This run uses the ASAP7 PDK with modified .lib files. The gates' delay, capacitance and power values were changed, so the results differ from those of the original ASAP7. The other PDK files (.lef, .gds, wire RC) are unchanged.

### src/rtl/lcd_sync_pkg.sv
`default_nettype none
// +--------------------------------------------------------------------------+
// | lcd_sync_pkg : shared state encoding and 800x480 panel timing defaults   |
// | Rev 1.0                                                                  |
// +--------------------------------------------------------------------------+
package lcd_sync_pkg;

    typedef enum logic [0:0] {
        ST_SEARCH = 1'b0,
        ST_RUN    = 1'b1
    } state_t;

    localparam int C_DEF_H_ACTIVE = 800;
    localparam int C_DEF_H_FP     = 40;
    localparam int C_DEF_H_SYNC   = 48;
    localparam int C_DEF_H_BP     = 40;
    localparam int C_DEF_V_ACTIVE = 480;
    localparam int C_DEF_V_FP     = 13;
    localparam int C_DEF_V_SYNC   = 3;
    localparam int C_DEF_V_BP     = 29;

    function automatic int h_total(input int act, input int fp, input int sync, input int bp);
        return act + fp + sync + bp;
    endfunction

    function automatic int v_total(input int act, input int fp, input int sync, input int bp);
        return act + fp + sync + bp;
    endfunction

endpackage
`default_nettype wire

### src/rtl/lcd_timing_counter.sv
`default_nettype none
// +--------------------------------------------------------------------------+
// | lcd_timing_counter : free-running h/v counters with region decode        |
// | Rev 1.0                                                                  |
// +--------------------------------------------------------------------------+
module lcd_timing_counter
    import lcd_sync_pkg::*;
#(
    parameter int H_ACTIVE = C_DEF_H_ACTIVE,
    parameter int H_FP     = C_DEF_H_FP,
    parameter int H_SYNC   = C_DEF_H_SYNC,
    parameter int H_BP     = C_DEF_H_BP,
    parameter int V_ACTIVE = C_DEF_V_ACTIVE,
    parameter int V_FP     = C_DEF_V_FP,
    parameter int V_SYNC   = C_DEF_V_SYNC,
    parameter int V_BP     = C_DEF_V_BP
) (
    input  logic clk,
    input  logic reset_n,
    output logic o_active,
    output logic o_first,
    output logic o_hs_on,
    output logic o_vs_on
);

    localparam int H_TOTAL = h_total(H_ACTIVE, H_FP, H_SYNC, H_BP);
    localparam int V_TOTAL = v_total(V_ACTIVE, V_FP, V_SYNC, V_BP);
    // One spare bit of headroom so the sync-end bound fits even with a zero back porch
    localparam int HW = $clog2(H_TOTAL + 1);
    localparam int VW = $clog2(V_TOTAL + 1);

    logic [HW-1:0] r_h_cnt;
    logic [VW-1:0] r_v_cnt;

    always_ff @(posedge clk or negedge reset_n) begin
        if (!reset_n) begin
            r_h_cnt <= '0;
            r_v_cnt <= '0;
        end else if (r_h_cnt == HW'(H_TOTAL - 1)) begin
            r_h_cnt <= '0;
            r_v_cnt <= (r_v_cnt == VW'(V_TOTAL - 1)) ? '0 : r_v_cnt + VW'(1);
        end else begin
            r_h_cnt <= r_h_cnt + HW'(1);
        end
    end

    assign o_active = (r_h_cnt < HW'(H_ACTIVE)) && (r_v_cnt < VW'(V_ACTIVE));
    assign o_first  = (r_h_cnt == '0) && (r_v_cnt == '0);
    assign o_hs_on  = (r_h_cnt >= HW'(H_ACTIVE + H_FP)) && (r_h_cnt < HW'(H_ACTIVE + H_FP + H_SYNC));
    assign o_vs_on  = (r_v_cnt >= VW'(V_ACTIVE + V_FP)) && (r_v_cnt < VW'(V_ACTIVE + V_FP + V_SYNC));

endmodule
`default_nettype wire

### src/rtl/lcd_stream_sync_generator.sv
`default_nettype none
// +--------------------------------------------------------------------------+
// | lcd_stream_sync_generator : Avalon-ST pixel stream to RGB888 panel pins  |
// | Rev 1.0                                                                  |
// +--------------------------------------------------------------------------+
module lcd_stream_sync_generator
    import lcd_sync_pkg::*;
#(
    parameter int   H_ACTIVE  = C_DEF_H_ACTIVE,
    parameter int   H_FP      = C_DEF_H_FP,
    parameter int   H_SYNC    = C_DEF_H_SYNC,
    parameter int   H_BP      = C_DEF_H_BP,
    parameter int   V_ACTIVE  = C_DEF_V_ACTIVE,
    parameter int   V_FP      = C_DEF_V_FP,
    parameter int   V_SYNC    = C_DEF_V_SYNC,
    parameter int   V_BP      = C_DEF_V_BP,
    parameter logic HSYNC_POL = 1'b0,
    parameter logic VSYNC_POL = 1'b0
) (
    input  logic        clk,
    input  logic        reset_n,
    output logic        in_ready,
    input  logic        in_valid,
    input  logic [31:0] in_data,
    input  logic        in_startofpacket,
    input  logic        in_endofpacket,
    input  logic [1:0]  in_empty,
    output logic [7:0]  lcd_r,
    output logic [7:0]  lcd_g,
    output logic [7:0]  lcd_b,
    output logic        lcd_hsync,
    output logic        lcd_vsync,
    output logic        lcd_de,
    output logic        underflow,
    output logic        sync_error
);

    logic   w_active, w_first, w_hs_on, w_vs_on;
    logic   w_show, w_uf, w_se;
    state_t w_next;
    state_t r_state;
    logic [23:0] r_rgb;
    logic   r_hsync, r_vsync, r_de, r_uf, r_se;
    logic   w_unused;

    assign w_unused = ^{in_data[31:24], in_endofpacket, in_empty};

    lcd_timing_counter #(
        .H_ACTIVE (H_ACTIVE), .H_FP (H_FP), .H_SYNC (H_SYNC), .H_BP (H_BP),
        .V_ACTIVE (V_ACTIVE), .V_FP (V_FP), .V_SYNC (V_SYNC), .V_BP (V_BP)
    ) u_timing (
        .clk      (clk),
        .reset_n  (reset_n),
        .o_active (w_active),
        .o_first  (w_first),
        .o_hs_on  (w_hs_on),
        .o_vs_on  (w_vs_on)
    );

    // A misaligned SOP is never accepted so it can start the next frame cleanly
    always_comb begin
        in_ready = 1'b0;
        w_show   = 1'b0;
        w_uf     = 1'b0;
        w_se     = 1'b0;
        w_next   = r_state;
        case (r_state)
            ST_SEARCH: begin
                in_ready = !(in_valid && in_startofpacket && !w_first);
                if (w_first && in_valid && in_startofpacket) begin
                    w_show = 1'b1;
                    w_next = ST_RUN;
                end
            end
            ST_RUN: begin
                if (w_active) begin
                    if (!in_valid) begin
                        in_ready = 1'b1;
                        w_uf     = 1'b1;
                        w_next   = ST_SEARCH;
                    end else if (in_startofpacket ^ w_first) begin
                        w_se     = 1'b1;
                        w_next   = ST_SEARCH;
                    end else begin
                        in_ready = 1'b1;
                        w_show   = 1'b1;
                    end
                end
            end
            default: w_next = ST_SEARCH;
        endcase
    end

    always_ff @(posedge clk or negedge reset_n) begin
        if (!reset_n) begin
            r_state <= ST_SEARCH;
            r_rgb   <= '0;
            r_de    <= 1'b0;
            r_hsync <= ~HSYNC_POL;
            r_vsync <= ~VSYNC_POL;
            r_uf    <= 1'b0;
            r_se    <= 1'b0;
        end else begin
            r_state <= w_next;
            r_rgb   <= w_show ? in_data[23:0] : 24'h0;
            r_de    <= w_active;
            r_hsync <= w_hs_on ? HSYNC_POL : ~HSYNC_POL;
            r_vsync <= w_vs_on ? VSYNC_POL : ~VSYNC_POL;
            r_uf    <= w_uf;
            r_se    <= w_se;
        end
    end

    assign lcd_r      = r_rgb[23:16];
    assign lcd_g      = r_rgb[15:8];
    assign lcd_b      = r_rgb[7:0];
    assign lcd_de     = r_de;
    assign lcd_hsync  = r_hsync;
    assign lcd_vsync  = r_vsync;
    assign underflow  = r_uf;
    assign sync_error = r_se;

endmodule
`default_nettype wire

### config.mk
export PLATFORM = asap7
export DESIGN_NAME = lcd_stream_sync_generator
export DESIGN_NICKNAME = d
export VERILOG_FILES = /design/src/rtl/lcd_sync_pkg.sv /design/src/rtl/lcd_timing_counter.sv /design/src/rtl/lcd_stream_sync_generator.sv
export SDC_FILE = /design/constraint.sdc
export NUM_CORES = 1
export LEC_CHECK = 0
export BC_NLDM_LIB_FILES = /design/modified/asap7sc7p5t_AO_RVT_FF_nldm_211120.lib /design/modified/asap7sc7p5t_INVBUF_RVT_FF_nldm_220122.lib /design/modified/asap7sc7p5t_OA_RVT_FF_nldm_211120.lib /design/modified/asap7sc7p5t_SIMPLE_RVT_FF_nldm_211120.lib /design/modified/asap7sc7p5t_SEQ_RVT_FF_nldm_220123.lib
export BUFFER_PORTS_ARGS = -buffer_cell BUFx2_ASAP7_75t_R
export CAP_MARGIN = 25
export CORE_MARGIN = 1
export CORE_UTILIZATION = 45
export CORNER = BC
export CTS_CLUSTER_SIZE = 12
export DETAILED_ROUTE_END_ITERATION = 16
export HOLD_SLACK_MARGIN = 12.0
export PLACE_DENSITY = 0.67
export RECOVER_POWER = 50
export SETUP_SLACK_MARGIN = 2.0
export SLEW_MARGIN = 30
export SYNTH_ARGS = -nofsm -noshare
export SYNTH_HDL_FRONTEND = slang
export SYNTH_SLANG_ARGS = --single-unit
### constraint.sdc
# times in ps, capacitances in fF
create_clock -name clk -period 300 [get_ports clk]
set_clock_uncertainty 10 [all_clocks]
set_input_delay 15 -clock clk [delete_from_list [all_inputs] [get_ports clk]]
set_output_delay 15 -clock clk [all_outputs]
set_load 2 [all_outputs]
### asap7_excerpts/config.mk
# From asap7/config.mk (excerpt)
# A value set with ?= is a default, which the design's own settings replace.
export DONT_USE_CELLS          = *x1p*_ASAP7* *xp*_ASAP7*
export DONT_USE_CELLS          += SDF* ICG*
export IO_PLACER_H             ?= M4
export IO_PLACER_V             ?= M5
export PLACE_DENSITY ?= 0.60
export MIN_ROUTING_LAYER       ?= M2
export MIN_CLK_ROUTING_LAYER   ?= M4
export MAX_ROUTING_LAYER       ?= M7
### asap7_excerpts/tech.lef
# From asap7/lef/asap7_tech_1x_201209.lef (excerpt)
LAYER M2
  TYPE ROUTING ;
  DIRECTION HORIZONTAL ;
  WIDTH 0.018 ;
  PITCH 0.045 0.036 ;
END M2
LAYER M3
  TYPE ROUTING ;
  DIRECTION VERTICAL ;
  PITCH 0.036 ;
  WIDTH 0.018 ;
END M3
LAYER M4
  TYPE ROUTING ;
  DIRECTION HORIZONTAL ;
  PITCH 0.048 ;
  WIDTH 0.024 ;
END M4
LAYER M5
  TYPE ROUTING ;
  DIRECTION VERTICAL ;
  PITCH 0.048 ;
  WIDTH 0.024 ;
END M5
LAYER M6
  TYPE ROUTING ;
  DIRECTION HORIZONTAL ;
  PITCH 0.064 ;
  WIDTH 0.032 ;
END M6
LAYER M7
  TYPE ROUTING ;
  DIRECTION VERTICAL ;
  PITCH 0.064 ;
  WIDTH 0.032 ;
  TYPE ROUTING ;
  DIRECTION VERTICAL ;
END M7
# From asap7/lef/asap7sc7p5t_28_R_1x_220121a.lef (excerpt)
SITE asap7sc7p5t
  CLASS CORE ;
  SIZE 0.054 BY 0.270 ;
END asap7sc7p5t
### asap7_excerpts/setRC.tcl
# From asap7/setRC.tcl (excerpt)
# kohm/um and fF/um, for estimates until the routed wires are extracted.
set_layer_rc -layer M2 -resistance 4.62311E-02 -capacitance 1.84542E-01
set_layer_rc -layer M3 -resistance 3.63251E-02 -capacitance 1.53955E-01
set_layer_rc -layer M4 -resistance 2.03083E-02 -capacitance 1.89434E-01
set_layer_rc -layer M5 -resistance 1.93005E-02 -capacitance 1.71593E-01
set_layer_rc -layer M6 -resistance 1.18619E-02 -capacitance 1.76146E-01
set_layer_rc -layer M7 -resistance 1.25311E-02 -capacitance 1.47030E-01
set_wire_rc -signal -resistance 3.23151E-02 -capacitance 1.73323E-01
set_wire_rc -clock -resistance 5.13971E-02 -capacitance 1.44549E-01
### asap7_excerpts/modified/cells.lib
/* modified .lib (not the original values) */
/* Excerpt of the modified library that the flow read. Cells: for some kinds of gate, the type with
   the most instances after synthesis (run 1). It also covers part of the worst setup path after
   layout (run 1). Some of that path's arcs have their delay table, with only the index points near
   the path's slews and loads. Where several tables fit an arc's edges, the slowest sets its delay;
   tables that set no delay on this path are left out. Further tables are examples, with their first
   few index points only. Units and nominal conditions, the same in each file, are given once.
   Everything else is left out. */
/* /design/modified/asap7sc7p5t_AO_RVT_FF_nldm_211120.lib (modified) */
library (asap7sc7p5t_AO_RVT_FF_nldm_211120) {
  delay_model : table_lookup;
  capacitive_load_unit (1,ff);
  leakage_power_unit : "1pW";
  time_unit : "1ps";
  voltage_unit : "1V";
  input_threshold_pct_fall : 50;
  input_threshold_pct_rise : 50;
  nom_voltage : 0.77;
  output_threshold_pct_fall : 50;
  output_threshold_pct_rise : 50;
  slew_lower_threshold_pct_fall : 10;
  slew_lower_threshold_pct_rise : 10;
  slew_upper_threshold_pct_fall : 90;
  slew_upper_threshold_pct_rise : 90;
  lu_table_template (delay_template_7x7_x1) {
    variable_1 : input_net_transition;
    variable_2 : total_output_net_capacitance;
  }
  cell (AO21x1_ASAP7_75t_R) {
    area : 0.08748;
    leakage_power () {
      value : 45.1083;
    }
    pin (Y) {
      direction : output;
      function : "(A1 * A2) + (B)";
    }
    pin (A1) {
      direction : input;
      capacitance : 0.582808;
      rise_capacitance : 0.582808;
      fall_capacitance : 0.574901;
    }
    pin (A2) {
      direction : input;
      capacitance : 0.596123;
      rise_capacitance : 0.596123;
      fall_capacitance : 0.595961;
    }
    pin (B) {
      direction : input;
      capacitance : 0.596395;
      rise_capacitance : 0.589209;
      fall_capacitance : 0.596395;
    }
  }
  cell (AO31x2_ASAP7_75t_R) {
    area : 0.23328;
    pin (Y) {
      direction : output;
      function : "(A1 * A2 * A3) + (B)";
      timing () {
        related_pin : "B";
        timing_sense : positive_unate;
        timing_type : combinational;
        when : "(A1 * A2 * !A3)";
        cell_rise (delay_template_7x7_x1) {
          index_1 ("5, 10, 20");
          index_2 ("11.52, 23.04");
          values ( \
            "28.1221, 41.2353", \
            "29.2385, 42.3714", \
            "31.7625, 44.9105" \
          );
        }
      }
    }
    pin (A1) {
      direction : input;
      capacitance : 1.16241;
      rise_capacitance : 1.14703;
      fall_capacitance : 1.16241;
    }
    pin (A2) {
      direction : input;
      capacitance : 1.08821;
      rise_capacitance : 1.08821;
      fall_capacitance : 1.08667;
    }
    pin (A3) {
      direction : input;
      capacitance : 1.07874;
      rise_capacitance : 1.07874;
      fall_capacitance : 1.07727;
    }
    pin (B) {
      direction : input;
      capacitance : 0.936213;
      rise_capacitance : 0.936213;
      fall_capacitance : 0.935573;
    }
  }
}
/* /design/modified/asap7sc7p5t_INVBUF_RVT_FF_nldm_220122.lib (modified) */
library (asap7sc7p5t_INVBUF_RVT_FF_nldm_211120) {
  lu_table_template (delay_template_7x7_x1) {
    variable_1 : input_net_transition;
    variable_2 : total_output_net_capacitance;
  }
  power_lut_template (power_template_7x7_x1) {
    variable_1 : input_transition_time;
    variable_2 : total_output_net_capacitance;
  }
  cell (BUFx2_ASAP7_75t_R) {
    area : 0.0729;
    leakage_power () {
      value : 74.8016;
    }
    pin (Y) {
      direction : output;
      function : "A";
      timing () {
        related_pin : "A";
        timing_sense : positive_unate;
        timing_type : combinational;
        cell_rise (delay_template_7x7_x1) {
          index_1 ("5, 10");
          index_2 ("1.44, 2.88");
          values ( \
            "10.908, 12.8739", \
            "12.2188, 14.1796" \
          );
        }
      }
    }
    pin (A) {
      direction : input;
      capacitance : 0.617435;
      rise_capacitance : 0.617435;
      fall_capacitance : 0.617075;
    }
  }
  cell (INVx1_ASAP7_75t_R) {
    area : 0.04374;
    leakage_power () {
      value : 15.9819;
    }
    pin (Y) {
      direction : output;
      function : "!A";
      timing () {
        related_pin : "A";
        timing_sense : negative_unate;
        timing_type : combinational;
        cell_rise (delay_template_7x7_x1) {
          index_1 ("5, 10, 20");
          index_2 ("0.72, 1.44");
          values ( \
            "3.86104, 5.32916", \
            "4.9598, 6.57931", \
            "6.51475, 8.66595" \
          );
        }
      }
      internal_power () {
        related_pin : "A";
        rise_power (power_template_7x7_x1) {
          index_1 ("5, 10");
          index_2 ("0.72, 1.44");
          values ( \
            "0.248221, 0.255645", \
            "0.238994, 0.243462" \
          );
        }
      }
    }
    pin (A) {
      direction : input;
      capacitance : 0.540136;
      rise_capacitance : 0.540106;
      fall_capacitance : 0.540136;
    }
  }
}
/* /design/modified/asap7sc7p5t_OA_RVT_FF_nldm_211120.lib (modified) */
library (asap7sc7p5t_OA_RVT_FF_nldm_211120) {
  lu_table_template (delay_template_7x7_x1) {
    variable_1 : input_net_transition;
    variable_2 : total_output_net_capacitance;
  }
  cell (OAI21x1_ASAP7_75t_R) {
    area : 0.11664;
    leakage_power () {
      value : 71.4282;
    }
    pin (Y) {
      direction : output;
      function : "(!A1 * !A2) + (!B)";
      timing () {
        related_pin : "A1";
        timing_sense : negative_unate;
        timing_type : combinational;
        cell_rise (delay_template_7x7_x1) {
          index_1 ("5, 10");
          index_2 ("0.72, 1.44, 2.88");
          values ( \
            "4.57446, 5.72402, 7.9482", \
            "5.47771, 6.60924, 8.84022" \
          );
        }
      }
    }
    pin (A1) {
      direction : input;
      capacitance : 1.02854;
      rise_capacitance : 1.02854;
      fall_capacitance : 1.01668;
    }
    pin (A2) {
      direction : input;
      capacitance : 0.895504;
      rise_capacitance : 0.894416;
      fall_capacitance : 0.895504;
    }
    pin (B) {
      direction : input;
      capacitance : 1.14448;
      rise_capacitance : 1.14396;
      fall_capacitance : 1.14448;
    }
  }
}
/* /design/modified/asap7sc7p5t_SIMPLE_RVT_FF_nldm_211120.lib (modified) */
library (asap7sc7p5t_SIMPLE_RVT_FF_nldm_250407) {
  lu_table_template (delay_template_7x7) {
    variable_1 : input_net_transition;
    variable_2 : total_output_net_capacitance;
  }
  power_lut_template (power_template_7x7) {
    variable_1 : input_transition_time;
    variable_2 : total_output_net_capacitance;
  }
  cell (AND2x2_ASAP7_75t_R) {
    area : 0.08748;
    cell_leakage_power : 42.0392;
    leakage_power () {
      value : 42.0392;
    }
    pin (Y) {
      direction : output;
      function : "(A * B)";
      timing () {
        related_pin : "B";
        timing_sense : positive_unate;
        timing_type : combinational;
        cell_rise (delay_template_7x7) {
          index_1 ("40, 80");
          index_2 ("1.44, 2.88, 5.76");
          values ( \
            "16.872, 18.8098, 22.1557", \
            "20.3581, 22.3314, 25.7025" \
          );
        }
      }
      internal_power () {
        related_pin : "B";
        rise_power (power_template_7x7) {
          index_1 ("5, 10, 20");
          index_2 ("1.44, 2.88");
          values ( \
            "0.825788, 0.853364", \
            "0.813301, 0.837405", \
            "0.797587, 0.812496" \
          );
        }
      }
    }
    pin (A) {
      direction : input;
      capacitance : 0.492008;
      rise_capacitance : 0.492008;
      fall_capacitance : 0.482185;
    }
    pin (B) {
      direction : input;
      capacitance : 0.502;
      rise_capacitance : 0.501241;
      fall_capacitance : 0.502;
    }
  }
  cell (AND5x1_ASAP7_75t_R) {
    area : 0.11664;
    pin (Y) {
      direction : output;
      function : "(A * B * C * D * E)";
      timing () {
        related_pin : "B";
        timing_sense : positive_unate;
        timing_type : combinational;
        cell_rise (delay_template_7x7) {
          index_1 ("40, 80");
          index_2 ("5.76, 11.52");
          values ( \
            "35.8197, 47.9808", \
            "39.6391, 52.0102" \
          );
        }
      }
    }
    pin (A) {
      direction : input;
      capacitance : 0.492229;
      rise_capacitance : 0.490605;
      fall_capacitance : 0.492229;
    }
    pin (B) {
      direction : input;
      capacitance : 0.453304;
      rise_capacitance : 0.453304;
      fall_capacitance : 0.44449;
    }
    pin (C) {
      direction : input;
      capacitance : 0.452075;
      rise_capacitance : 0.452075;
      fall_capacitance : 0.442475;
    }
    pin (D) {
      direction : input;
      capacitance : 0.451794;
      rise_capacitance : 0.451794;
      fall_capacitance : 0.441669;
    }
    pin (E) {
      direction : input;
      capacitance : 0.487552;
      rise_capacitance : 0.487552;
      fall_capacitance : 0.47667;
    }
  }
  cell (NAND2x1_ASAP7_75t_R) {
    area : 0.08748;
    cell_leakage_power : 46.7346;
    leakage_power () {
      value : 46.7346;
    }
    pin (Y) {
      direction : output;
      function : "(!A) + (!B)";
      timing () {
        related_pin : "A";
        timing_sense : negative_unate;
        timing_type : combinational;
        cell_rise (delay_template_7x7) {
          index_1 ("5, 10");
          index_2 ("0.72, 1.44, 2.88");
          values ( \
            "5.89375, 7.41547, 10.3735", \
            "7.13942, 8.67023, 11.6484" \
          );
        }
      }
    }
    pin (A) {
      direction : input;
      capacitance : 1.23004;
      rise_capacitance : 1.23004;
      fall_capacitance : 1.19165;
    }
    pin (B) {
      direction : input;
      capacitance : 1.23183;
      rise_capacitance : 1.22999;
      fall_capacitance : 1.23183;
    }
  }
  cell (NOR2x1_ASAP7_75t_R) {
    area : 0.08748;
    cell_leakage_power : 24.7714;
    leakage_power () {
      value : 24.7714;
    }
    pin (Y) {
      direction : output;
      function : "(!A * !B)";
      timing () {
        related_pin : "A";
        timing_sense : negative_unate;
        timing_type : combinational;
        cell_rise (delay_template_7x7) {
          index_1 ("5, 10, 20");
          index_2 ("0.72, 1.44");
          values ( \
            "6.17799, 7.89804", \
            "7.28769, 9.06264", \
            "8.71734, 10.8336" \
          );
        }
      }
    }
    pin (A) {
      direction : input;
      capacitance : 0.99139;
      rise_capacitance : 0.958003;
      fall_capacitance : 0.99139;
    }
    pin (B) {
      direction : input;
      capacitance : 1.00481;
      rise_capacitance : 1.00481;
      fall_capacitance : 1.00303;
    }
  }
  cell (OR4x1_ASAP7_75t_R) {
    area : 0.10206;
    cell_leakage_power : 55.315;
    leakage_power () {
      value : 55.315;
    }
    pin (Y) {
      direction : output;
      function : "(A) + (B) + (C) + (D)";
      timing () {
        related_pin : "A";
        timing_sense : positive_unate;
        timing_type : combinational;
        cell_rise (delay_template_7x7) {
          index_1 ("5, 10");
          index_2 ("0.72, 1.44");
          values ( \
            "6.24284, 7.53182", \
            "7.13484, 8.42537" \
          );
        }
      }
    }
    pin (A) {
      direction : input;
      capacitance : 0.663499;
      rise_capacitance : 0.663499;
      fall_capacitance : 0.661934;
    }
    pin (B) {
      direction : input;
      capacitance : 0.619781;
      rise_capacitance : 0.608165;
      fall_capacitance : 0.619781;
    }
    pin (C) {
      direction : input;
      capacitance : 0.618457;
      rise_capacitance : 0.605663;
      fall_capacitance : 0.618457;
    }
    pin (D) {
      direction : input;
      capacitance : 0.636747;
      rise_capacitance : 0.622837;
      fall_capacitance : 0.636747;
    }
  }
  cell (TIEHIx1_ASAP7_75t_R) {
    area : 0.04374;
    cell_leakage_power : 0.536205;
    leakage_power () {
      value : 0.536205;
    }
    pin (H) {
      direction : output;
      function : "1";
    }
  }
  cell (XOR2x2_ASAP7_75t_R) {
    area : 0.16038;
    cell_leakage_power : 104.095;
    leakage_power () {
      value : 104.095;
    }
    pin (Y) {
      direction : output;
      function : "(A * !B) + (!A * B)";
      timing () {
        related_pin : "A";
        timing_sense : non_unate;
        timing_type : combinational;
        cell_rise (delay_template_7x7) {
          index_1 ("5, 10, 20");
          index_2 ("1.44, 2.88, 5.76");
          values ( \
            "25.1139, 27.9245, 32.7092", \
            "26.7091, 29.5243, 34.3079", \
            "29.4835, 32.3011, 37.0877" \
          );
        }
      }
    }
    pin (A) {
      direction : input;
      capacitance : 1.0257;
      rise_capacitance : 0.946281;
      fall_capacitance : 1.0257;
    }
    pin (B) {
      direction : input;
      capacitance : 1.11419;
      rise_capacitance : 1.11419;
      fall_capacitance : 1.10746;
    }
  }
}
/* /design/modified/asap7sc7p5t_SEQ_RVT_FF_nldm_220123.lib (modified) */
library (asap7sc7p5t_SEQ_RVT_FF_nldm_220123) {
  lu_table_template (delay_template_7x7) {
    variable_1 : input_net_transition;
    variable_2 : total_output_net_capacitance;
  }
  power_lut_template (passive_power_template_7x1) {
    variable_1 : input_transition_time;
  }
  cell (DFFASRHQNx1_ASAP7_75t_R) {
    area : 0.37908;
    leakage_power () {
      value : 135.376;
    }
    pin (QN) {
      direction : output;
      function : "IQN";
      timing () {
        related_pin : "CLK";
        timing_sense : non_unate;
        timing_type : rising_edge;
        cell_rise (delay_template_7x7) {
          index_1 ("20, 40");
          index_2 ("2.88, 5.76");
          values ( \
            "49.5303, 59.0157", \
            "53.38, 62.8647" \
          );
        }
      }
    }
    pin (CLK) {
      direction : input;
      capacitance : 0.422648;
      rise_capacitance : 0.422648;
      fall_capacitance : 0.422485;
      internal_power () {
        when : "(!D * !RESETN * !SETN * !QN)";
        rise_power (passive_power_template_7x1) {
          index_1 ("5, 10, 20");
          values ( \
            "0.364605, 0.359329, 0.354219" \
          );
        }
      }
    }
    pin (D) {
      direction : input;
      capacitance : 0.52368;
      rise_capacitance : 0.52368;
      fall_capacitance : 0.521229;
    }
    pin (RESETN) {
      direction : input;
      capacitance : 0.674444;
      rise_capacitance : 0.674444;
      fall_capacitance : 0.672255;
    }
    pin (SETN) {
      direction : input;
      capacitance : 0.978146;
      rise_capacitance : 0.976172;
      fall_capacitance : 0.978146;
    }
    ff (IQN,IQNN) {
      clear : "!SETN";
      clocked_on : "CLK";
      next_state : "!D";
      preset : "!RESETN";
    }
  }
}
Results with the modified .lib:
# Use of the excerpt's cells after synthesis (run 1)
# synth_cell_usage
cell	count	area_um2
DFFASRHQNx1	50	18.954
INVx1	42	1.837
AND2x2	30	2.624
XOR2x2	7	1.123
OAI21x1	6	0.700
OR4x1	6	0.612
NAND2x1	5	0.437
AO21x1	4	0.350
NOR2x1	4	0.350
BUFx2	4	0.292
AND5x1	3	0.350
AO31x2	1	0.233
TIEHIx1	1	0.044
types not in the excerpt (19)	51	5.482
all cells	214	33.388

# Slew, load and delay along the final worst setup path (run 1)
# Extracted parasitics: loads include the wires, and delays are computed at the effective capacitance, not at the whole load.
# layout_path_start
path_type	reg2reg
launch_clock_arrival_ps	33.4
# layout_path_arcs
cell	pins	edges	input_wire_delay_ps	input_transition_ps	output_load_fF	cell_delay_ps	out_arrival_ps
DFFASRHQNx1	CLK to QN	rise to rise	0.0	24.4	5.59	59.0	92.4
AND5x1	B to Y	rise to rise	0.4	43.0	2.49	29.1	122.0
AND4x1	C to Y	rise to rise	0.2	17.3	2.91	23.3	145.5
AND5x1	E to Y	rise to rise	0.2	18.4	1.00	24.0	169.7
AO31x2	B to Y	rise to rise	0.1	10.5	15.56	32.3	202.1
AND2x2	B to Y	rise to rise	3.6	47.3	0.67	16.5	222.2
BUFx2	A to Y	rise to rise	0.0	5.5	0.83	10.2	232.4
# layout_path_end
arrival_time_ps	232.5
t_required_ps	311.3
setup_slack_ps	78.8

Results with the modified .lib:
==> results by group, run 1 <==
Hold path
  • WHS Endpoint: r_rgb[7]
  • Hold Path Cell Cnt: 6
  • Hold Crit Class: input port to flop
  • Hold path startpoint: in_data[7]

Layout
  • Commonest non-fill, non-tap cell in the layout: BUFx2
  • Most frequent cells in the layout: 173 x BUFx2, 50 x DFFASRHQNx1, 50 x TIEHIx1
  • Antenna cell count: 0
  • Nets: 469
  • Area Overhead vs Synth: 48.1%
  • Share of cells above drive strength 1: 53.4%
  • Post-route design area: 49.5 um^2

Detailed routing
  • Highest Signal Layer: M5
  • Routed wl M4: 80 um
  • Vias per Instance: between 5 and 6
  • Via count: about 2700
  • Routed wl M3: approximately 390 um
  • WL/cell: 1.53 um
  • DRC Markers: 0
  • DRT Pass-1 Iters: 2
  • Remaining antenna violation count: 0
  • WL final: 756 um
  • WL M2: 266 um
  • 1st-iter DRT viols: 27

STA
  • Final Max Tran Viols: 0
  • Slew margin rel.: 61.0%
  • Final period util: approximately three quarters
  • Post-layout minimum cycle time: around 220 ps
  • Setup TNS: 0 ps
  • Setup Viol. Count Final: 0
  • Max Clk Rate: 4520 MHz
  • Worst slew pin tran: 125 ps
  • Final hold viol count: 0
  • RSZ-0062 raised after global routing: false

Pwr
  • PD cells: about 6600 nW/um^2
  • Final Power: about 0.32 mW
  • Worst vdd ir: about 2 mV
  • Leakage power: between 15 and 20 nW

Worst setup path
  • Crit path max-delay family: simple AND/OR/NAND/NOR gates
  • Crit-path most repeated cell: AND5x1
  • CP startpoint kind: flop
  • Req. time, crit path: 311 ps
  • Critical Path Fanout Max: 24
  • R2R depth: 6
  • Reg2Reg Launch Point: u_timing.r_v_cnt[5]
  • Critical-path cell list: AND5x1, AND4x1, AND5x1, AO31x2, AND2x2, BUFx2
  • Setup CP Type: flop to flop
  • Reg-to-Reg End: r_rgb[14]
  • Slowest Stage Delay on Critical Path: 59 ps
  • WP buf/inv: 1
  • Slowest cell on crit path: DFFASRHQNx1
  • Crit path capture type: flop
  • CP arrival: ~230 ps
  • R2R setup slack: between 70 and 80 ps

Logic synthesis
  • Syn Inst Count: between 200 and 250
  • Synth cell types: 32
  • Largest area contributor in the netlist: DFFASRHQNx1
  • Proportion of synthesized chip area in sequential cells: a little under three fifths
  • Synth warn: 1
  • Syn avg cell area: 0.156 um^2
  • Cell Area, Synth: around 33 um^2
  • Post-synthesis register bit count: 50
  • Ranking of synthesized cells by area: DFFASRHQNx1 57%, AND2x2 7.9%, INVx1 5.5%
  • Top-area cell type share of the netlist area: 56.8%

CTS
  • PostCTS Resize Cnt: 0
  • CTS tree: done
  • Clock transition at the registers of the reported paths: between 20 and 25 ps
  • H-tree depth: 2
  • CTS Hold Bufs: a little over 100
  • Max clock buf depth: 2
  • Latest clock arrival within the worst-skew pair: approximately 34 ps
  • CTS sink count: 50
  • CTS Root Cell: BUFx2
  • Post-CTS Repair Setup Buffers: 0
  • Num CTS Buffers: 5

Floorplan
  • Die area: 113 um^2
  • Row count: 31
  • Die Ht: 10.6 um
  • DIE WIDTH: between 10 and 15 um
  • Core region area: 71.9 um^2
  • Starting Density: between 40% and 50%
  • Io pins: between 60 and 70

Global routing
  • Number of global-route vias before repair: between 2000 and 3000
  • Largest net degree at the start of global routing: just under 50
  • Final global-route overflow total: 0
  • Total GRT Usage: under 10%
  • Wire length of the first global-routing pass: about 1200 um

Placement
  • IO buf count: 57
  • Placed cell area: 40.8 um^2
  • Routability cong.: around 0.5
  • HPWL Detailed: between 400 and 500 um

Flow run
  • Max Cap Viol: 0

Run status
  • Status: finished clean
-- registers in the layout, summed over array words and instances (netlist names) --
signal,count
lcd_hsync,1
u_timing.r_v_cnt,10
lcd_vsync,1
lcd_de,1
underflow,1
u_timing.r_h_cnt,10
r_state,1
r_rgb,24
sync_error,1
-- how the worst max path moves through the flow --
stage                                   start                   to  slack [ps]  cells after the start
after detailed placement  u_timing.r_h_cnt[0]  u_timing.r_v_cnt[7]          93                      5
final                     u_timing.r_v_cnt[5]            r_rgb[14]          79                      6
after CTS                 u_timing.r_v_cnt[5]            r_rgb[14]          81                      6
after global placement    u_timing.r_h_cnt[0]  u_timing.r_v_cnt[7]          93                      5
after global routing      u_timing.r_v_cnt[5]             r_rgb[4]          74                      6
after floorplan           u_timing.r_h_cnt[0]  u_timing.r_v_cnt[7]         101                      6
-- worst reg2reg max path: stages (launching register included) --
cell,delay (ps)
DFFASRHQNx1,59
AND5x1,30
AND4x1,24
AND5x1,24
AO31x2,32
AND2x2,20
BUFx2,10
-- power by group --
part	internal, mW	total [mW]	switching [mW]	leakage (nW)
logic	0.0362	0.0564	0.0202	13.8
registers	0.157	0.157	0	3.67
clock network	0.0396	0.111	0.0715	0.251
total	0.233	0.324	0.0918	17.7
-- per-stage QoR --
step | setup slack, ps | instances | util (%) | hold WS [ps]
6_report | 78.8 | 493 | 68.8 | 16.0
5_1_grt | 74.2 | 493 | 68.8 | 14.9
4_1_cts | 81.5 | 483 | 67.8 | 4.94
3_5_place_dp | 92.9 | 374 | 56.8 | 14.2
3_3_place_gp | 93.0 | 374 | 56.8 | 14.2
2_1_floorplan | 101 | 263 | - | -20.3
-- cell usage after synthesis --
master	n
TIEHIx1	1
AOI21x1	1
NAND3x1	2
INVx1	42
BUFx6f	1
OR4x1	6
NOR3x1	1
OAI21x1	6
BUFx3	3
OA21x2	4
AO31x2	1
AND4x1	5
BUFx2	4
XOR2x2	7
AO221x1	1
OR5x1	3
AND4x2	2
OR3x1	5
AO21x1	4
AND2x2	30
DFFASRHQNx1	50
NOR2x1	4
OR3x2	1
XOR2x1	1
AND5x1	3
OR4x2	1
NAND2x1	5
AND3x1	11
XNOR2x2	1
OR3x4	2
OR2x2	3
OA211x2	3
-- layout make-up --
type | instances | area (um^2)
clock buffer | 5 | 0.365
tap | 62 | 1.81
multi-input combinational | 113 | 11.9
sequential | 50 | 19.0
clock inverter | 3 | 0.204
timing repair buffer | 168 | 12.2
inverter | 42 | 1.84
tie | 50 | 2.19
fill | 331 | 22.4
-- layer usage --
metal  vias up  track usage (%)
M1        1065                -
M2        1457             17.4
M7           -                0
M6           0                0
M3         168             16.7
M4          26             2.39
M5           0             2.15
-- kinds of logic after synthesis --
group                     count (synthesis)  synth area share [%]
AOI/OAI and AO/OA                        20                  6.90
and+or+nand+nor                          84                  24.2
xor gates and xnor gates                  9                  4.37
other                                     1                 0.131
buffers and inverters                    50                  7.60
DFF                                      50                  56.8
(Power assumes the default switching activity.)
==> inputs of run 2 (changes only) <==
Clock period 300 ps to 230 ps, I/O delays scaled along.
Results with the modified .lib:
==> results by group, run 2 (synthesized netlist as in run 1, its figures left out) <==
Run status
  • Status: finished clean

Worst setup path
  • Critical Path Fanout Max: 24
  • WP buf/inv: 1
  • Slowest Stage Delay on Critical Path: 54 ps
  • Setup CP Type: flop to flop
  • Crit-path most repeated cell: AND5x1
  • CP startpoint kind: flop
  • Crit path max-delay family: simple AND/OR/NAND/NOR gates
  • Crit path capture type: flop
  • Req. time, crit path: 242 ps
  • Slowest cell on crit path: DFFASRHQNx1
  • CP arrival: approximately 230 ps
  • Critical-path cell list: AND5x1, AND4x1, AND5x1, AO31x2, AND2x2, BUFx2

Hold path
  • Hold Crit Class: input port to flop

CTS
  • Num CTS Buffers: 5
  • H-tree depth: 2
  • CTS Root Cell: BUFx2
  • PostCTS Resize Cnt: 0
  • Clock transition at the registers of the reported paths: approximately 26 ps
  • CTS sink count: 50
  • Latest clock arrival within the worst-skew pair: around 34 ps
  • CTS tree: done
  • Max clock buf depth: 2

Floorplan
  • Starting Density: approximately 46%
  • Row count: 31
  • Io pins: ~70
  • Die Ht: 10.6 um
  • Core region area: 71.9 um^2
  • DIE WIDTH: 10.6 um
  • Die area: between 100 and 150 um^2

Pwr
  • Combinational share of power: roughly a fifth
  • Power Internal: ~0.3 mW
  • PD cells: about 8400 nW/um^2
  • Sw Share: 28.3%
  • Flop pwr share: between 40% and 50%
  • Worst vdd ir: just over 3 mV
  • Clock Power Share: about 34%
  • Psw: between 0.1 and 0.15 mW
  • Leakage power: between 15 and 20 nW
  • Final Power: roughly 0.43 mW

STA
  • WHS: roughly 14 ps
  • Final period util: 95.3%
  • Worst slew pin tran: 87.7 ps
  • RSZ-0062 raised after global routing: false
  • Setup TNS: 0 ps
  • Final Max Tran Viols: 0
  • Slew margin rel.: between 70% and 80%
  • Max Clk Rate: between 4000 and 5000 MHz
  • Setup Viol. Count Final: 0
  • Final hold viol count: 0
  • Post-layout minimum cycle time: between 200 and 250 ps

Flow run
  • Max Cap Viol: 0

Layout
  • Share of cells above drive strength 1: between 50 and 60%
  • Max reg flops: 24
  • FF+latch area: 19.0 um^2
  • Top reg by flops: r_rgb
  • Most frequent cells in the layout: 190 x BUFx2, 50 x DFFASRHQNx1, 50 x TIEHIx1
  • Commonest non-fill, non-tap cell in the layout: BUFx2
  • Final Util: 71.5%
  • Nets: 494
  • Area Overhead vs Synth: 53.9%
  • Area of the multi-input gates: between 10 and 15 um^2
  • Top Registers: r_rgb (24), u_timing.r_h_cnt (10), u_timing.r_v_cnt (10)
  • Finished Layout Cells: 518
  • Antenna cell count: 0
  • # fillers: between 300 and 400

Detailed routing
  • Remaining antenna violation count: 0
  • DRC Markers: 0
  • 1st-iter DRT viols: 29
  • Highest Signal Layer: M5
  • Routed wl M4: around 100 um
  • WL M2: about 280 um
  • WL final: approximately 880 um
  • Routed wl M3: 466 um
  • DRT Pass-1 Iters: 4
  • WL/cell: approximately 1.7 um
  • Vias per Instance: roughly 5.7
  • Via count: 2963

Placement
  • Routability cong.: around 0.51
  • HPWL Detailed: between 400 and 500 um
  • IO buf count: 57
  • Dpl cells: approximately 390

Global routing
  • Wire length of the first global-routing pass: about 1200 um
  • Number of global-route vias before repair: between 2000 and 3000
  • Total GRT Usage: between 8 and 9%
  • Largest net degree at the start of global routing: 36
  • Final global-route overflow total: 0
run 2: changes by cell type in the layout (fill, tap and decap cells not counted):
cell	previous run	this run
BUFx2	173	190
BUFx3	0	8
run 2: layout make-up:
type	instances	share of cell area (%)
Sequential cell	50	36.9
Tap cell	62	3.52
Clock inverter	3	0.397
Multi-Input combinational cell	113	23.1
Clock buffer	5	0.709
Timing Repair Buffer	193	27.6
Tie cell	50	4.26
Inverter	42	3.57
run 2: per-layer routing:
layer  up-vias  track usage [%]
M2        1587             18.0
M3         227             18.1
M5           0             2.00
M4          35             2.07
M6           0                0
M1        1114                -
M7           -                0
run 2: power groups by stage:
stage	sequential, mW	clock, mW	combinational (mW)
after floorplan	0.212	0	0.00986
after global placement	0.212	0	0.0296
after detailed placement	0.212	0	0.0298
after CTS	0.204	0.148	0.0663
after global routing	0.204	0.155	0.0845
final	0.204	0.145	0.0813
run 2: worst paths after layout:
| kind | from | endpoint | slack (ps) | cells past startpoint |
|---|---|---|---|---|
| max | u_timing.r_v_cnt[8] | r_rgb[10] | 11 | 6 |
| min | in_data[1] | r_rgb[1] | 14 | 6 |
| max reg2reg | u_timing.r_v_cnt[8] | r_rgb[10] | 11 | 6 |
| min reg2reg | u_timing.r_h_cnt[0] | u_timing.r_h_cnt[0] | 37 | 1 |
| max in group asynchronous | reset_n | lcd_hsync | 139 | 6 |
| min in group asynchronous | reset_n | lcd_de | 26 | 7 |
run 2: through the flow:
step	setup WS (ps)	area [um^2]
2_1_floorplan	30.8	35.5
3_3_place_gp	31.4	41.8
3_5_place_dp	30.7	41.8
4_1_cts	16.6	49.7
5_1_grt	8.44	51.4
6_report	10.8	51.4
run 2: worst register-to-register path, stage delays in order, from the launching register on:
cell and delay, ps:
DFFASRHQNx1 54, AND5x1 29, AND4x1 24, AND5x1 24, AO31x2 33, AND2x2 22
BUFx2 11
run 2: timing repair:
item | in CTS | in global routing
hold buffers | 101 | 24
endpoints found under the hold margin | 75 | 17
setup buffers | 0 | 0
endpoints found under the setup margin | 0 | 0
==> inputs of run 3 (changes only) <==
Settings changed: CORE_UTILIZATION 45 to 53, PLACE_DENSITY 0.67 to 0.77.
Results with the modified .lib:
==> results by group, run 3 (synthesized netlist as in run 1, its figures left out) <==
CTS
  • PostCTS Resize Cnt: 0
  • CTS Hold Bufs: slightly above 100
  • CTS Root Cell: BUFx2
  • Clock transition at the registers of the reported paths: between 20 and 30 ps
  • CTS tree: done
  • Latest clock arrival within the worst-skew pair: between 30 and 40 ps
  • CTS sink count: 50
  • Num CTS Buffers: 5
  • Post-CTS Repair Setup Buffers: 0
  • Max clock buf depth: 2
  • H-tree depth: 2

Worst setup path
  • Setup CP Type: flop to flop
  • Crit path to: r_rgb[0]
  • Reg-to-Reg End: r_rgb[0]
  • CP startpoint kind: flop
  • CP arrival: ~230 ps
  • Reg2Reg Launch Point: u_timing.r_v_cnt[7]
  • R2R depth: 6
  • Critical Path Fanout Max: 24
  • Crit path capture type: flop
  • Req. time, crit path: around 240 ps
  • Crit. Startpoint: u_timing.r_v_cnt[7]
  • R2R setup slack: between 10 and 15 ps

Hold path
  • Hold Crit Class: input port to flop

Floorplan
  • Starting Density: 54.1%
  • Core region area: between 60 and 70 um^2
  • Die Ht: 9.94 um
  • DIE WIDTH: 9.94 um
  • Die area: between 90 and 100 um^2
  • Row count: 29
  • Io pins: around 70

Global routing
  • Number of global-route vias before repair: 2739
  • Final global-route overflow total: 0
  • Total GRT Usage: 10.4%
  • Wire length of the first global-routing pass: approximately 1300 um
  • Largest net degree at the start of global routing: 37

Layout
  • Area Overhead vs Synth: 53.1%
  • Nets: 492
  • Most frequent cells in the layout: 188 x BUFx2, 50 x DFFASRHQNx1, 50 x TIEHIx1
  • Max reg flops: 24
  • Antenna cell count: 0
  • Top Registers: r_rgb (24), u_timing.r_h_cnt (10), u_timing.r_v_cnt (10)
  • Share of cells above drive strength 1: 55.7%
  • Top reg by flops: r_rgb
  • Finished Layout Cells: 512
  • Final Util: around 83%
  • Commonest non-fill, non-tap cell in the layout: BUFx2

STA
  • WHS: 13.2 ps
  • Slew margin rel.: between 70% and 80%
  • Setup Viol. Count Final: 0
  • Post-layout minimum cycle time: between 200 and 250 ps
  • Final period util: a little over nine tenths
  • Final hold viol count: 0
  • Final Max Tran Viols: 0
  • Setup TNS: 0 ps
  • Max Clk Rate: ~4600 MHz
  • Worst slew pin tran: slightly above 90 ps
  • RSZ-0062 raised after global routing: false

Detailed routing
  • WL final: 933 um
  • Via count: 3066
  • WL M2: 277 um
  • Routed wl M3: between 400 and 500 um
  • Routed wl M4: 123 um
  • Remaining antenna violation count: 0
  • WL/cell: between 1.5 and 2 um
  • DRT Pass-1 Iters: 4
  • DRC Markers: 0
  • 1st-iter DRT viols: roughly 70
  • Vias per Instance: approximately 6.0

Placement
  • Dpl cells: between 300 and 400
  • IO buf count: 57
  • HPWL Detailed: 436 um
  • Routability cong.: ~0.52

Pwr
  • PD cells: 8440 nW/um^2
  • Leakage power: between 15 and 20 nW
  • Worst vdd ir: around 3.5 mV
  • Final Power: approximately 0.43 mW

Flow run
  • Max Cap Viol: 0

Run status
  • Status: finished clean
==> run 3: where the power goes <==
group | internal, mW | total (mW) | switching [mW]
sequential | 0.204 | 0.204 | 0
clock | 0.0517 | 0.146 | 0.0945
combinational | 0.0520 | 0.0808 | 0.0288
total | 0.308 | 0.431 | 0.123
==> run 3: layout make-up <==
class / instances / area (um^2)
Sequential cell: 50 / 19.0
Clock inverter: 3 / 0.204
Timing Repair Buffer: 191 / 14.0
Tie cell: 50 / 2.19
Inverter: 42 / 1.84
Clock buffer: 5 / 0.365
Multi-Input combinational cell: 113 / 11.9
Fill cell: 226 / 10.6
Tap cell: 58 / 1.69
==> run 3: critical path, cell delays in order (launching register included) <==
cell	delay (ps)
DFFASRHQNx1	54
AND5x1	28
AND4x1	24
AND5x1	24
AO31x2	33
AND2x2	17
BUFx2	10
==> run 3: layer usage <==
| metal | part of all wire (%) | global-route usage, % |
|---|---|---|
| M4 | 13 | 2.23 |
| M2 | 30 | 22.0 |
| M3 | 53 | 23.5 |
| M7 | 0 | 0 |
| M6 | 0 | 0 |
| M5 | 3.5 | 2.33 |
==> run 3: metrics by stage <==
| stage | worst slack [ps] | instance area (um^2) |
|---|---|---|
| 6_report | 10.3 | 51.1 |
| 5_1_grt | 7.27 | 51.1 |
| 4_1_cts | 16.8 | 49.6 |
| 3_5_place_dp | 31.4 | 41.6 |
| 3_3_place_gp | 32.1 | 41.6 |
| 2_1_floorplan | 30.8 | 35.5 |
==> run 3: worst min-delay path by stage <==
stage	start	to	slack, ps	depth (start not counted)
3_5_place_dp	reset_n	u_timing.r_h_cnt[7]	5	1
5_1_grt	in_data[5]	r_rgb[5]	13	6
2_1_floorplan	reset_n	lcd_hsync	-24	0
3_3_place_gp	reset_n	u_timing.r_h_cnt[7]	5	1
6_report	in_data[15]	r_rgb[15]	13	6
4_1_cts	in_data[9]	r_rgb[9]	1	5
